[src/rtl/gpio_port_ctrl_if.sv]
// gpio_port_ctrl_if: register-access bus between the SPI register logic and
// the GPIO bank controller.
//   wr_en    - write strobe, one cycle per write
//   rd_en    - read strobe, one cycle per read
//   addr     - 3-bit register address
//   wdata    - write data
//   rdata    - read data, valid while rd_valid=1
//   rd_valid - one-cycle pulse, one cycle after rd_en
// master: register-access side; slave: gpio_port_ctrl.
interface gpio_port_ctrl_if #(
    parameter int WIDTH = 8
);
    logic             wr_en;
    logic             rd_en;
    logic [2:0]       addr;
    logic [WIDTH-1:0] wdata;
    logic [WIDTH-1:0] rdata;
    logic             rd_valid;

    modport master (
        output wr_en, rd_en, addr, wdata,
        input  rdata, rd_valid
    );

    modport slave (
        input  wr_en, rd_en, addr, wdata,
        output rdata, rd_valid
    );
endinterface

[src/rtl/gpio_port_ctrl.sv]
// gpio_port_ctrl: core-side controller for a bank of WIDTH GPIO pads.
// Holds OUT/OE/PU/PD control registers, synchronizes pad receiver outputs,
// and flags selected edges into sticky, maskable interrupt status bits.
// Ports:
//   clk, rst_n - clock (rising edge), asynchronous active-low reset
//   bus        - register access (wr_en, rd_en, addr, wdata, rdata, rd_valid)
//   pad_a      - driver data (OUT)
//   pad_oe     - driver enable (OE)
//   pad_pu     - pull-up enable (PU & ~PD)
//   pad_pd     - pull-down enable (PD)
//   pad_y      - asynchronous receiver outputs from the pads
//   irq        - registered level interrupt, |(IRQ_STAT & IRQ_EN)
// Register map: 0 OUT, 1 OE, 2 PU, 3 PD, 4 IN (ro), 5 IRQ_EN,
//               6 IRQ_STAT (W1C), 7 EDGE_SEL (1 = rising, 0 = falling)
module gpio_port_ctrl #(
    parameter int WIDTH       = 8,
    parameter int SYNC_STAGES = 2
) (
    input  logic                   clk,
    input  logic                   rst_n,
    gpio_port_ctrl_if.slave        bus,
    output logic [WIDTH-1:0]       pad_a,
    output logic [WIDTH-1:0]       pad_oe,
    output logic [WIDTH-1:0]       pad_pu,
    output logic [WIDTH-1:0]       pad_pd,
    input  logic [WIDTH-1:0]       pad_y,
    output logic                   irq
);
    localparam int unsigned NSYNC       = SYNC_STAGES;
    localparam int unsigned WARM_CYCLES = SYNC_STAGES + 1;
    localparam int unsigned CW          = $clog2(WARM_CYCLES + 1);

    localparam logic [2:0] ADDR_OUT      = 3'd0;
    localparam logic [2:0] ADDR_OE       = 3'd1;
    localparam logic [2:0] ADDR_PU       = 3'd2;
    localparam logic [2:0] ADDR_PD       = 3'd3;
    localparam logic [2:0] ADDR_IN       = 3'd4;
    localparam logic [2:0] ADDR_IRQ_EN   = 3'd5;
    localparam logic [2:0] ADDR_IRQ_STAT = 3'd6;
    localparam logic [2:0] ADDR_EDGE_SEL = 3'd7;

    logic [WIDTH-1:0] out_q, oe_q, pu_q, pd_q;
    logic [WIDTH-1:0] irq_en_q, edge_sel_q;
    logic [WIDTH-1:0] irq_stat_q, irq_stat_d;
    logic [WIDTH-1:0] sync_q [NSYNC];
    logic [WIDTH-1:0] prev_q;
    logic [CW-1:0]    warm_q, warm_d;
    logic [WIDTH-1:0] rdata_q, rdata_d;
    logic             rd_valid_q;
    logic             irq_q;

    logic [WIDTH-1:0] in_w, rise_w, fall_w, edge_hit_w, w1c_w;
    logic             warm_done_w;

    assign in_w        = sync_q[NSYNC-1];
    assign warm_done_w = (warm_q == CW'(WARM_CYCLES));

    always_comb begin
        rise_w     = in_w & ~prev_q;
        fall_w     = ~in_w & prev_q;
        // Warm-up hides the 0 -> pad transition of the freshly reset chain.
        edge_hit_w = '0;
        if (warm_done_w) begin
            edge_hit_w = (rise_w & edge_sel_q) | (fall_w & ~edge_sel_q);
        end
        w1c_w = '0;
        if (bus.wr_en && (bus.addr == ADDR_IRQ_STAT)) begin
            w1c_w = bus.wdata;
        end
        // Set after clear: a new edge wins over a simultaneous W1C.
        irq_stat_d = (irq_stat_q & ~w1c_w) | edge_hit_w;
        warm_d     = warm_done_w ? warm_q : warm_q + 1'b1;
    end

    // Reads sample the current flop values, so a same-cycle write is not seen.
    always_comb begin
        rdata_d = rdata_q;
        if (bus.rd_en) begin
            case (bus.addr)
                ADDR_OUT:      rdata_d = out_q;
                ADDR_OE:       rdata_d = oe_q;
                ADDR_PU:       rdata_d = pu_q;
                ADDR_PD:       rdata_d = pd_q;
                ADDR_IN:       rdata_d = in_w;
                ADDR_IRQ_EN:   rdata_d = irq_en_q;
                ADDR_IRQ_STAT: rdata_d = irq_stat_q;
                ADDR_EDGE_SEL: rdata_d = edge_sel_q;
                default:       rdata_d = rdata_q;
            endcase
        end
    end

    always_ff @(posedge clk or negedge rst_n) begin
        if (!rst_n) begin
            out_q      <= '0;
            oe_q       <= '0;
            pu_q       <= '0;
            pd_q       <= '0;
            irq_en_q   <= '0;
            edge_sel_q <= '0;
        end else if (bus.wr_en) begin
            case (bus.addr)
                ADDR_OUT:      out_q      <= bus.wdata;
                ADDR_OE:       oe_q       <= bus.wdata;
                ADDR_PU:       pu_q       <= bus.wdata;
                ADDR_PD:       pd_q       <= bus.wdata;
                ADDR_IRQ_EN:   irq_en_q   <= bus.wdata;
                ADDR_EDGE_SEL: edge_sel_q <= bus.wdata;
                default: ;
            endcase
        end
    end

    always_ff @(posedge clk or negedge rst_n) begin
        if (!rst_n) begin
            for (int unsigned i = 0; i < NSYNC; i++) begin
                sync_q[i] <= '0;
            end
            prev_q     <= '0;
            warm_q     <= '0;
            irq_stat_q <= '0;
            rdata_q    <= '0;
            rd_valid_q <= 1'b0;
            irq_q      <= 1'b0;
        end else begin
            sync_q[0] <= pad_y;
            for (int unsigned i = 1; i < NSYNC; i++) begin
                sync_q[i] <= sync_q[i-1];
            end
            prev_q     <= in_w;
            warm_q     <= warm_d;
            irq_stat_q <= irq_stat_d;
            rdata_q    <= rdata_d;
            rd_valid_q <= bus.rd_en;
            irq_q      <= |(irq_stat_q & irq_en_q);
        end
    end

    assign bus.rdata    = rdata_q;
    assign bus.rd_valid = rd_valid_q;
    assign pad_a        = out_q;
    assign pad_oe       = oe_q;
    assign pad_pu       = pu_q & ~pd_q;
    assign pad_pd       = pd_q;
    assign irq          = irq_q;
endmodule

[src/flat_wrapper.sv]
// flat-port wrapper written by rule: the top's interface ports become plain ports
module gpio_port_ctrl_flat 
#(
    parameter int WIDTH       = 8,
    parameter int SYNC_STAGES = 2
)
  (clk, rst_n, pad_a, pad_oe, pad_pu, pad_pd, pad_y, irq, bus_wr_en, bus_rd_en, bus_addr, bus_wdata, bus_rdata, bus_rd_valid);
  gpio_port_ctrl_if #(.WIDTH(WIDTH)) bus_i ();
  input  logic clk;
  input  logic rst_n;
  output logic [WIDTH-1:0] pad_a;
  output logic [WIDTH-1:0] pad_oe;
  output logic [WIDTH-1:0] pad_pu;
  output logic [WIDTH-1:0] pad_pd;
  input  logic [WIDTH-1:0] pad_y;
  output logic irq;
  input wire logic [$bits(bus_i.wr_en)-1:0] bus_wr_en;
  input wire logic [$bits(bus_i.rd_en)-1:0] bus_rd_en;
  input wire logic [$bits(bus_i.addr)-1:0] bus_addr;
  input wire logic [$bits(bus_i.wdata)-1:0] bus_wdata;
  output wire logic [$bits(bus_i.rdata)-1:0] bus_rdata;
  output wire logic [$bits(bus_i.rd_valid)-1:0] bus_rd_valid;
  assign bus_i.wr_en = bus_wr_en;
  assign bus_i.rd_en = bus_rd_en;
  assign bus_i.addr = bus_addr;
  assign bus_i.wdata = bus_wdata;
  assign bus_rdata = bus_i.rdata;
  assign bus_rd_valid = bus_i.rd_valid;
  gpio_port_ctrl #(.WIDTH(WIDTH), .SYNC_STAGES(SYNC_STAGES)) u_core (.clk(clk), .rst_n(rst_n), .bus(bus_i), .pad_a(pad_a), .pad_oe(pad_oe), .pad_pu(pad_pu), .pad_pd(pad_pd), .pad_y(pad_y), .irq(irq));
endmodule
[config.mk]
export PLATFORM = ihp-sg13g2
export DESIGN_NAME = gpio_port_ctrl_flat
export DESIGN_NICKNAME = d
export VERILOG_FILES = /design/src/rtl/gpio_port_ctrl_if.sv /design/src/rtl/gpio_port_ctrl.sv /design/src/flat_wrapper.sv
export SDC_FILE = /design/constraint.sdc
export NUM_CORES = 1
export LEC_CHECK = 0
export ABC_AREA = 1
export BUFFER_PORTS_ARGS = -buffer_cell sg13g2_buf_4
export CORE_MARGIN = 20
export CORE_UTILIZATION = 62
export CTS_BUF_LIST = sg13g2_buf_2
export DETAILED_ROUTE_END_ITERATION = 10
export PLACE_DENSITY = 0.95
export REMOVE_ABC_BUFFERS = 1
export SETUP_SLACK_MARGIN = 0.15
export SYNTH_ARGS = -nofsm -noshare
export SYNTH_HDL_FRONTEND = slang
export SYNTH_SLANG_ARGS = --single-unit
[constraint.sdc]
create_clock -name clk -period 2 [get_ports clk]
set_input_delay 0.4 -clock clk [delete_from_list [all_inputs] [get_ports clk]]
set_output_delay 0.4 -clock clk [all_outputs]
set_load 0.02 [all_outputs]
==> results of run 1 <==
[layout make-up]
| cell class | count | area [um2] | share of cell area |
|---|---|---|---|
| clock inverters | 4 | 21.8 | 0.00252 |
| inverters | 28 | 160 | 0.0185 |
| clock buffers | 17 | 154 | 0.0179 |
| multi-input cells | 315 | 2600 | 0.301 |
| flip-flops and latches | 92 | 4510 | 0.522 |
| repair buffers | 100 | 1190 | 0.138 |
[cell families (layout without fill, tap and decap cells)]
logic type / count (synthesis) / in the layout / share of synthesized area
buffers and inverters: 45 / 149 / 0.0511
and+or+nand+nor: 231 / 231 / 0.244
DFF: 92 / 92 / 0.602
AOI/OAI and AO/OA: 84 / 84 / 0.103
[synthesized netlist by cell type, drive strengths merged]
cell / number / area (um2)
nand3: 32 / 290
o21ai: 74 / 671
nor2: 27 / 214
inv: 28 / 160
nor2b: 14 / 127
nor3: 9 / 96.2
nand2b: 1 / 9.07
a21oi: 8 / 72.6
a221oi: 2 / 29.0
dfrbpq: 92 / 4510
nand2: 148 / 1090
buf: 17 / 223
[path summary, 6_finish.rpt]
path | to | slack, ns | from | depth (start not counted)
worst max-delay path | pad_pu[5] | 0.75 | u_core.pu_q[5] | 2
worst min-delay path | u_core.sync_q[11] | 0.14 | pad_y[3] | 1
worst max register to register | u_core.bus.rdata[0] | 1.21 | u_core.edge_sel_q[0] | 6
worst min register to register | u_core.in_w[0] | 0.20 | u_core.sync_q[8] | 0
max in group asynchronous | u_core.pad_oe[7] | 1.26 | rst_n | 3
min in group asynchronous | u_core.sync_q[12] | 0.24 | rst_n | 1
[registers in the layout, indices dropped and copies added, names as in the netlist]
register,cells
u_core.bus.rd_valid,1
u_core.bus.rdata,8
u_core.edge_sel_q,8
u_core.in_w,8
u_core.irq,1
u_core.irq_en_q,8
u_core.irq_stat_q,8
u_core.pad_a,8
u_core.pad_oe,8
u_core.pad_pd,8
u_core.prev_q,8
u_core.pu_q,8
u_core.sync_q,8
u_core.warm_q,2
[power by group]
| group | switching (mW) | internal (mW) | total (mW) |
|---|---|---|---|
| clock network | 0.379 | 0.172 | 0.551 |
| registers | 0.126 | 2.72 | 2.84 |
| logic | 0.331 | 0.271 | 0.602 |
[metrics by stage]
step                      power [mW]  area [um2]   util  worst slack (ns)  hold WS [ns]
after floorplan                 3.13        7270      -             0.718         0.184
after global placement          3.45        8460  0.730             0.562         0.184
after detailed placement        3.48        8460  0.730             0.483         0.184
after CTS                       4.00        8640  0.746             0.732         0.123
after global routing            4.13        8640  0.746             0.678        0.0801
final                           3.99        8640  0.746             0.753         0.142
[per-layer routing]
layer	part of all wire	global-route usage	vias up
Metal1	-	-	1748
Metal4	0.045	0.00167	4
Metal5	0.00090	0	-
Metal2	0.53	0.241	1619
Metal3	0.42	0.133	142
[worst max-delay path: cells and delay by family, from the launching register on]
kind | cells | cell delay, ns
flip-flops | 1 | 0.23
buffers and inverters | 1 | 0.13
AND/OR/NAND/NOR | 1 | 0.14
==> metrics.csv, run 1 <==
stage;metric;value;unit
status;outcome;finished with violations;
status;failing checks;max-fanout violations;
cells_and_area;Ant. Diodes;0;
power;Max VDD drop;5.44;mV
setup_path;Worst path max stage delay;0.23;ns
timing;Tmin final;1.25;ns
detailed_routing;Vias;3513;
timing;final setup vio count;0;
timing;max_slew headroom;0.830;
detailed_routing;Initial DRT Pass Iterations;4;
timing;final setup TNS;0;ns
global_route;number of global-route vias before repair;3401;
synthesis;Synth cell types;21;
detailed_routing;drt initial violations;310;
clock_tree;number of gates resized after CTS;0;
floorplanning;IO Count;65;
floorplanning;die area;22500;um2
timing;Max Clk Rate;802;MHz
clock_tree;CTS root buf;buf_2;
placement;hpwl dp;11500;um
global_route;pin count of the biggest net entering global routing;17;
detailed_routing;post-route ant nets;0;
timing;Final Slew Violations;0;
synthesis;Seq/Total Area, Yosys;0.602;
global_route;first-pass GRT wire length;22500;um
cells_and_area;fraction of layout instances using a drive strength above 1;0.173;
synthesis;Mapped Cells;452;
clock_tree;clock input transition at the sequential cells of the worst setup and hold paths;0.07;ns
setup_path;startpoint types;flip-flop;
detailed_routing;DRC;0;
timing;Hold Fails Final Rpt;0;
global_route;grt ovf;0;
clock_tree;CTS Buf Count;17;
power;Pleak;243;nW
synthesis;Mapped Avg Cell Area;16.6;um2
clock_tree;Max H-tree Level;4;
detailed_routing;Metal2 wire length;7650;um
clock_tree;postcts setup bufs;0;
cells_and_area;Finished Layout Cells;556;
timing;skew final;0.0244;ns
clock_tree;# clock sinks;92;
cells_and_area;commonest non-fill, non-tap cells in the layout;nand2_1 (143), dfrbpq_1 (92), o21ai_1 (74);
timing;max-fanout violation count;1;
clock_tree;Hold-fix buffers, CTS;0;
cells_and_area;most common cell after layout, fill and taps aside;nand2_1;
setup_path;critical path's slowest cell;dfrbpq_1;
detailed_routing;WL final;14500;um
setup_path;crit path cell chain;nor2b_1 > buf_4;
floorplanning;# rows;28;
timing;Tightest Pin Transition;0.425;ns
clock_tree;CTS tree;done;
floorplanning;die height;150;um
floorplanning;core area;11600;um2
synthesis;FF+latch count, synth;92;
setup_path;largest fanout on the critical path;3;
floorplanning;Die W;150;um
detailed_routing;WL/cell;26.0;um
clock_tree;worst skew pair latency;0.36;ns
setup_path;Worst EP arrival;0.85;ns
setup_path;Data required, critical path;1.60;ns
clock_tree;CTS Buffer Depth;2;
timing;fin crit share;0.624;
detailed_routing;DR WL Metal4;653;um
floorplanning;Initial Util;0.647;
cells_and_area;Synth-to-Final Area Change;15.3;%
detailed_routing;post-DR vias/cell;6.32;
run;max cap viols;0;
placement;Inst Count DP;535;
floorplanning;n_taps;0;
detailed_routing;WL Metal3;6140;um
global_route;Total Routing Usage GR;0.0907;
power;PD cells;462;nW/um2
timing;RSZ-0062 raised after global routing;false;
global_route;initial antenna violation count;0;
synthesis;Synth Warn #;1;
cells_and_area;fillers;503;
worst_hold_path;HP Class;in -> reg;
setup_path;CP Capture Type;primary output;
placement;Port Buffers;64;
synthesis;post-synthesis cell area;7490;um2
cells_and_area;nets;577;
placement;GP Congestion;0.483;
setup_path;Crit Path Category;reg -> out;
Power figures use the tool's default switching activity.
==> run 2, diff against run 1 <==
ABC_AREA = 0   (was 1)
CORE_UTILIZATION = 52   (was 62)
PLACE_DENSITY = 0.86   (was 0.95)
clock period = 1.01 ns   (was 2 ns; I/O delays follow)
==> run 2 against run 1 <==
The run still ends with max-fanout violations unresolved. Sequential cell count unchanged. Core utilization shrank 0.80 points. Largest cell class unchanged. Final cell count decreased by 5.0%. Sequential share of layout area down 6.2 points. Critical path type unchanged. Register-to-register slack got worse by 1.1 ns. Count of clock-buffer cells in the layout unchanged. Combinational power rose to 3.5 times the previous value. Clock power grew 100%.
==> metrics.csv, run 2 <==
stage;metric;value;unit
synthesis;dominant cell by count in the synthesized netlist;dfrbpq_1;
floorplanning;Initial Util;0.549;
timing;Hold Fails Final Rpt;0;
floorplanning;core area;13500;um2
cells_and_area;most common cell after layout, fill and taps aside;buf_1;
power;PD cells;910;nW/um2
timing;Max Clk Rate;1020;MHz
power;sequential share of power;0.643;
timing;Final Slew Violations;0;
setup_path;largest fanout on the critical path;2;
clock_tree;# clock sinks;92;
detailed_routing;post-DR vias/cell;6.63;
setup_path;CP Capture Type;primary output;
setup_path;startpoint types;flip-flop;
power;Sw Ratio;0.212;
timing;final hold slack;0.0483;ns
power;combinational power share;0.236;
global_route;pin count of the biggest net entering global routing;17;
setup_path;Crit Path Category;reg -> out;
detailed_routing;Initial DRT Pass Iterations;5;
timing;Tmin final;0.985;ns
clock_tree;CTS Buffer Depth;2;
power;Switch Pwr;1.92;mW
cells_and_area;Finished Layout Cells;528;
detailed_routing;WL/cell;33.0;um
cells_and_area;fraction of layout instances using a drive strength above 1;0.339;
synthesis;Synth Warn #;1;
placement;Port Buffers;64;
timing;final setup TNS;0;ns
setup_path;critical path's slowest cell;dfrbpq_2;
floorplanning;n_taps;0;
power;clock share of power;0.122;
timing;fin crit share;0.975;
placement;pre-CTS WS;-0.169;ns
synthesis;Synth cell types;30;
floorplanning;die area;25400;um2
timing;max-fanout violation count;1;
power;internal power;7.14;mW
synthesis;largest area contributor in the netlist;dfrbpq_1;
placement;Inst Count DP;449;
status;failing checks;max-fanout violations;
detailed_routing;DRC;0;
global_route;initial antenna violation count;0;
global_route;Total Routing Usage GR;0.0912;
global_route;grt ovf;0;
floorplanning;IO Count;65;
timing;RSZ-0062 raised after global routing;true;
run;max cap viols;0;
timing;skew final;0.0197;ns
timing;max_slew headroom;0.904;
cells_and_area;commonest non-fill, non-tap cells in the layout;buf_1 (74), mux2_1 (57), buf_8 (51), dfrbpq_1 (51), dfrbpq_2 (41);
timing;final worst slack;0.0248;ns
synthesis;post-synth top area share;0.608;
detailed_routing;WL final;17400;um
global_route;number of global-route vias before repair;3448;
power;Max VDD drop;7.81;mV
synthesis;Commonest cells post-synth;dfrbpq_1 (92), mux2_1 (57), o21ai_1 (31);
timing;Tightest Pin Transition;0.241;ns
detailed_routing;post-route ant nets;0;
clock_tree;CTS Buf Count;17;
synthesis;FF+latch count, synth;92;
timing;final setup vio count;0;
clock_tree;CTS root buf;buf_2;
detailed_routing;Vias;3502;
clock_tree;Max H-tree Level;4;
clock_tree;worst skew pair latency;0.36;ns
floorplanning;die height;159;um
synthesis;post-synthesis cell area;7420;um2
setup_path;Worst EP arrival;0.78;ns
status;outcome;finished with violations;
synthesis;Main synth FF type;dfrbpq_1;
setup_path;family with the most delay on the worst path;flip-flops;
synthesis;Seq/Total Area, Yosys;0.608;
setup_path;Data required, critical path;0.81;ns
detailed_routing;drt initial violations;373;
worst_hold_path;HP Class;in -> async;
setup_path;crit path cell chain;nor2b_2 > buf_8;
power;Pleak;330;nW
clock_tree;CTS tree;done;
synthesis;top cells by area, synth;dfrbpq_1 (61%), mux2_1 (14%), o21ai_1 (3.8%), a22oi_1 (3.7%), nor2b_1 (2.4%);
placement;GP Congestion;0.555;
cells_and_area;Synth-to-Final Area Change;34.2;%
cells_and_area;Ant. Diodes;0;
cells_and_area;nets;549;
synthesis;Mapped Cells;337;
synthesis;Mapped Avg Cell Area;22.0;um2
placement;hpwl dp;11600;um
setup_path;Buf/Inv on CP;1;
floorplanning;# rows;30;
setup_path;Worst path max stage delay;0.21;ns
global_route;first-pass GRT wire length;25400;um
floorplanning;Die W;159;um
clock_tree;clock input transition at the sequential cells of the worst setup and hold paths;0.08;ns
[run 2: timing repair]
| item | in CTS | in global routing |
|---|---|---|
| hold buffers | 9 | 1 |
| pin swaps | 0 | 11 |
| setup buffers | 36 | 12 |
| endpoints found under the hold margin | 9 | 1 |
| resized for setup | 83 | 21 |
| endpoints found under the setup margin | 40 | 49 |
[run 2: worst reg2reg max path, stage delays in order (launching register included)]
cell and delay (ns):
dfrbpq_2 0.21, buf_2 0.09, buf_2 0.09, mux2_1 0.12, a22oi_1 0.10, a21o_1 0.13
a22oi_1 0.05
[run 2: kinds of logic (layout without fill, tap and decap cells)]
group | count (synthesis) | in the layout | synth area share
compound gates | 74 | 74 | 0.103
buf+inv | 36 | 227 | 0.0531
flops | 92 | 92 | 0.608
mux | 58 | 58 | 0.145
simple gates | 77 | 77 | 0.0913
[run 2: area by class of cell]
| class | instances | area [um2] |
|---|---|---|
| clock buffers | 17 | 154 |
| repair buffers | 185 | 2500 |
| inverters | 21 | 142 |
| clock inverters | 4 | 21.8 |
| flip-flops and latches | 92 | 4580 |
| fillers | 489 | 3540 |
| multi-input cells | 209 | 2550 |
[run 2: worst paths after layout]
kind                                   start                   to  slack, ns  cells after the start
max reg2reg                 u_core.pad_pd[6]  u_core.bus.rdata[6]       0.11                      6
min                                    rst_n    u_core.sync_q[14]       0.05                      1
min in group clk                bus_wdata[1]       u_core.pu_q[1]       0.05                      2
min reg2reg                u_core.sync_q[12]       u_core.in_w[4]       0.20                      0
max in group asynchronous              rst_n      u_core.pad_a[6]       0.48                      4
max                           u_core.pu_q[6]            pad_pu[6]       0.02                      2
[run 2: routing by layer]
layer	share of wire	vias up	wire, um	global-route usage
Metal5	0.0029	-	50	0
Metal4	0.090	6	1570	0.00979
Metal3	0.41	260	7100	0.131
Metal2	0.50	1579	8700	0.239
Metal1	-	1657	-	-
[run 2: metrics by stage]
step / total power [mW] / instance area, um2 / utilization
floorplan: 6.43 / 7160 / -
global placement: 7.21 / 8710 / 0.645
detailed placement: 7.27 / 8720 / 0.646
CTS: 8.87 / 9730 / 0.721
global route: 9.34 / 9960 / 0.738
finish: 9.06 / 9960 / 0.738
[run 2: power groups by stage]
stage / registers, mW / logic, mW / clock network, mW
3_3_place_gp: 5.81 / 1.40 / 0
5_1_grt: 5.85 / 2.26 / 1.24
3_5_place_dp: 5.82 / 1.45 / 0
4_1_cts: 5.79 / 1.98 / 1.11
2_1_floorplan: 5.86 / 0.573 / 0
6_report: 5.82 / 2.13 / 1.10
==> run 3, diff against run 2 <==
ABC_AREA = 1   (was 0)
==> run 3 against run 2 <==
The flow still finishes with violations (max-fanout violations). Wire length shrank 5.9%. Global-route usage shrank 0.91 points. Non-clock buffer count shrank 18. Core utilization shrank 2.8 points. Setup slack gained 0.024 ns. Critical path type unchanged. Largest power group unchanged. Final area shrank 0.18%. Power shrank 4.9%. Register-to-register slack gained 0.06 ns. Sequential cell count is the same. Highest routed layer unchanged. Maximum frequency grew 2.5%.
==> metrics.csv, run 3 (synthesis results as in run 1) <==
stage;metric;value;unit
cells_and_area;commonest non-fill, non-tap cells in the layout;nand2_1 (142), o21ai_1 (74), buf_1 (67);
timing;RSZ-0062 raised after global routing;true;
cells_and_area;fillers;594;
timing;Final Slew Violations;0;
cells_and_area;Synth-to-Final Area Change;32.7;%
timing;Max Clk Rate;1040;MHz
placement;Port Buffers;64;
clock_tree;CTS root buf;buf_2;
global_route;grt ovf;0;
detailed_routing;DRC;0;
worst_hold_path;HP Class;in -> reg;
clock_tree;Max H-tree Level;4;
setup_path;CP Capture Type;primary output;
status;outcome;finished with violations;
setup_path;startpoint types;flip-flop;
global_route;Total Routing Usage GR;0.0822;
setup_path;Crit Path Category;reg -> out;
setup_path;Crit. Startpoint;u_core.pu_q[2];
setup_path;Data required, critical path;0.81;ns
detailed_routing;Initial DRT Pass Iterations;5;
clock_tree;clock input transition at the sequential cells of the worst setup and hold paths;0.07;ns
detailed_routing;Metal2 wire length;8970;um
power;clock share of power;0.127;
floorplanning;die area;25600;um2
floorplanning;core area;14000;um2
detailed_routing;post-DR vias/cell;6.07;
timing;Hold Fails Final Rpt;0;
power;internal power;6.80;mW
run;max cap viols;0;
timing;final setup vio count;0;
power;total power;8.62;mW
power;Pleak;347;nW
floorplanning;n_taps;0;
cells_and_area;fraction of layout instances using a drive strength above 1;0.289;
cells_and_area;FF/Latch Area;4580;um2
clock_tree;worst skew pair latency;0.34;ns
status;failing checks;max-fanout violations;
floorplanning;# rows;31;
worst_hold_path;worst min-delay path startpoint;bus_wr_en;
floorplanning;Die W;160;um
cells_and_area;Ant. Diodes;0;
cells_and_area;nets;644;
power;Switch Pwr;1.82;mW
detailed_routing;post-route ant nets;0;
setup_path;reg-to-reg critical path startpoint;u_core.pad_a[6];
global_route;pin count of the biggest net entering global routing;17;
floorplanning;Initial Util;0.535;
global_route;first-pass GRT wire length;24300;um
power;combinational power share;0.213;
timing;Tmin final;0.961;ns
clock_tree;CTS Buf Count;17;
placement;hpwl dp;11400;um
clock_tree;CTS tree;done;
timing;max-fanout violation count;1;
detailed_routing;drt initial violations;289;
placement;GP Congestion;0.500;
global_route;initial antenna violation count;0;
power;Max VDD drop;15.6;mV
detailed_routing;Vias;3782;
worst_hold_path;Hold Crit Depth;3;
cells_and_area;Finished Core Util;0.710;
setup_path;r2r worst-path depth;8;
global_route;number of global-route vias before repair;3615;
setup_path;largest fanout on the critical path;3;
clock_tree;# clock sinks;92;
floorplanning;die height;160;um
timing;Tightest Pin Transition;0.240;ns
power;PD cells;867;nW/um2
floorplanning;IO Count;65;
setup_path;Worst EP arrival;0.76;ns
detailed_routing;WL final;16400;um
power;sequential share of power;0.660;
detailed_routing;WL Metal3;6270;um
power;Sw Ratio;0.211;
timing;skew final;0.0176;ns
timing;max_slew headroom;0.904;
detailed_routing;WL/cell;26.3;um
cells_and_area;most common cell after layout, fill and taps aside;nand2_1;
cells_and_area;Multi-input gate area;2670;um2
clock_tree;CTS Buffer Depth;2;
timing;fin crit share;0.952;
detailed_routing;DR WL Metal4;1120;um
==> run 3: cell types whose count changed in the layout (fill, tap and decap cells not counted), moves of 5 or more <==
cell | previous run | this run
nand3_1 | 6 | 32
nor2_1 | 12 | 18
a22oi_1 | 25 | 0
mux2_1 | 57 | 0
a221oi_1 | 8 | 2
buf_2 | 40 | 33
nor3_2 | 1 | 6
buf_1 | 74 | 67
nor2_2 | 4 | 9
nor2b_1 | 12 | 7
nand2_1 | 16 | 142
o21ai_1 | 31 | 74
nand2_2 | 0 | 6
inv_1 | 20 | 28
==> run 3: layout make-up <==
cell class | count | area share
Clock buffer | 17 | 0.0155
Clock inverter | 4 | 0.00219
Inverter | 28 | 0.0168
Multi-Input combinational cell | 315 | 0.269
Sequential cell | 92 | 0.461
Timing Repair Buffer | 167 | 0.236
==> run 3: timing repair <==
item / CTS / global route
endpoints found under the hold margin: 9 / 0
hold buffers: 9 / 0
pin swaps: 1 / 6
resized for setup: 55 / 52
setup buffers: 27 / 22
endpoints found under the setup margin: 36 / 44
==> run 3: worst paths after layout <==
path                                        to  slack (ns)
max in group asynchronous       u_core.pu_q[1]        0.48
min in group asynchronous   u_core.irq_en_q[4]        0.15
max                                  pad_pu[2]        0.05
min                           u_core.pad_pd[5]        0.09
min reg2reg                     u_core.in_w[3]        0.20
max reg2reg                u_core.bus.rdata[6]        0.17
==> run 3: power groups by stage <==
stage	sequential (mW)	clock, mW	combinational [mW]
after global routing	5.71	1.23	1.99
after floorplan	5.76	0	0.442
after detailed placement	5.71	0	1.22
after CTS	5.64	1.09	1.51
after global placement	5.69	0	1.17
final	5.69	1.09	1.84
==> run 3: through the flow <==
stage	setup WS [ns]	hold WS [ns]	cells	instance area (um2)	TNS [ns]
after global routing	-0.0505	0.0368	623	9940	-0.137
after detailed placement	-0.0379	0.184	544	8670	-0.204
final	0.0486	0.0851	623	9940	0
after global placement	0.00969	0.184	543	8660	0
after floorplan	-0.0743	0.184	435	7270	-0.594
after CTS	0.0440	0.0751	601	9420	0
==> run 3: per-layer routing <==
layer	up-vias	GRT usage	part of all wire
Metal4	4	0.00265	0.068
Metal2	1706	0.224	0.55
Metal1	1885	-	-
Metal5	-	0	0.0018
Metal3	187	0.116	0.38
==> run 3: worst max-delay path, stage by stage (launching register included) <==
cell and delay (ns):
dfrbpq_2 0.22, nor2b_2 0.12, buf_8 0.09
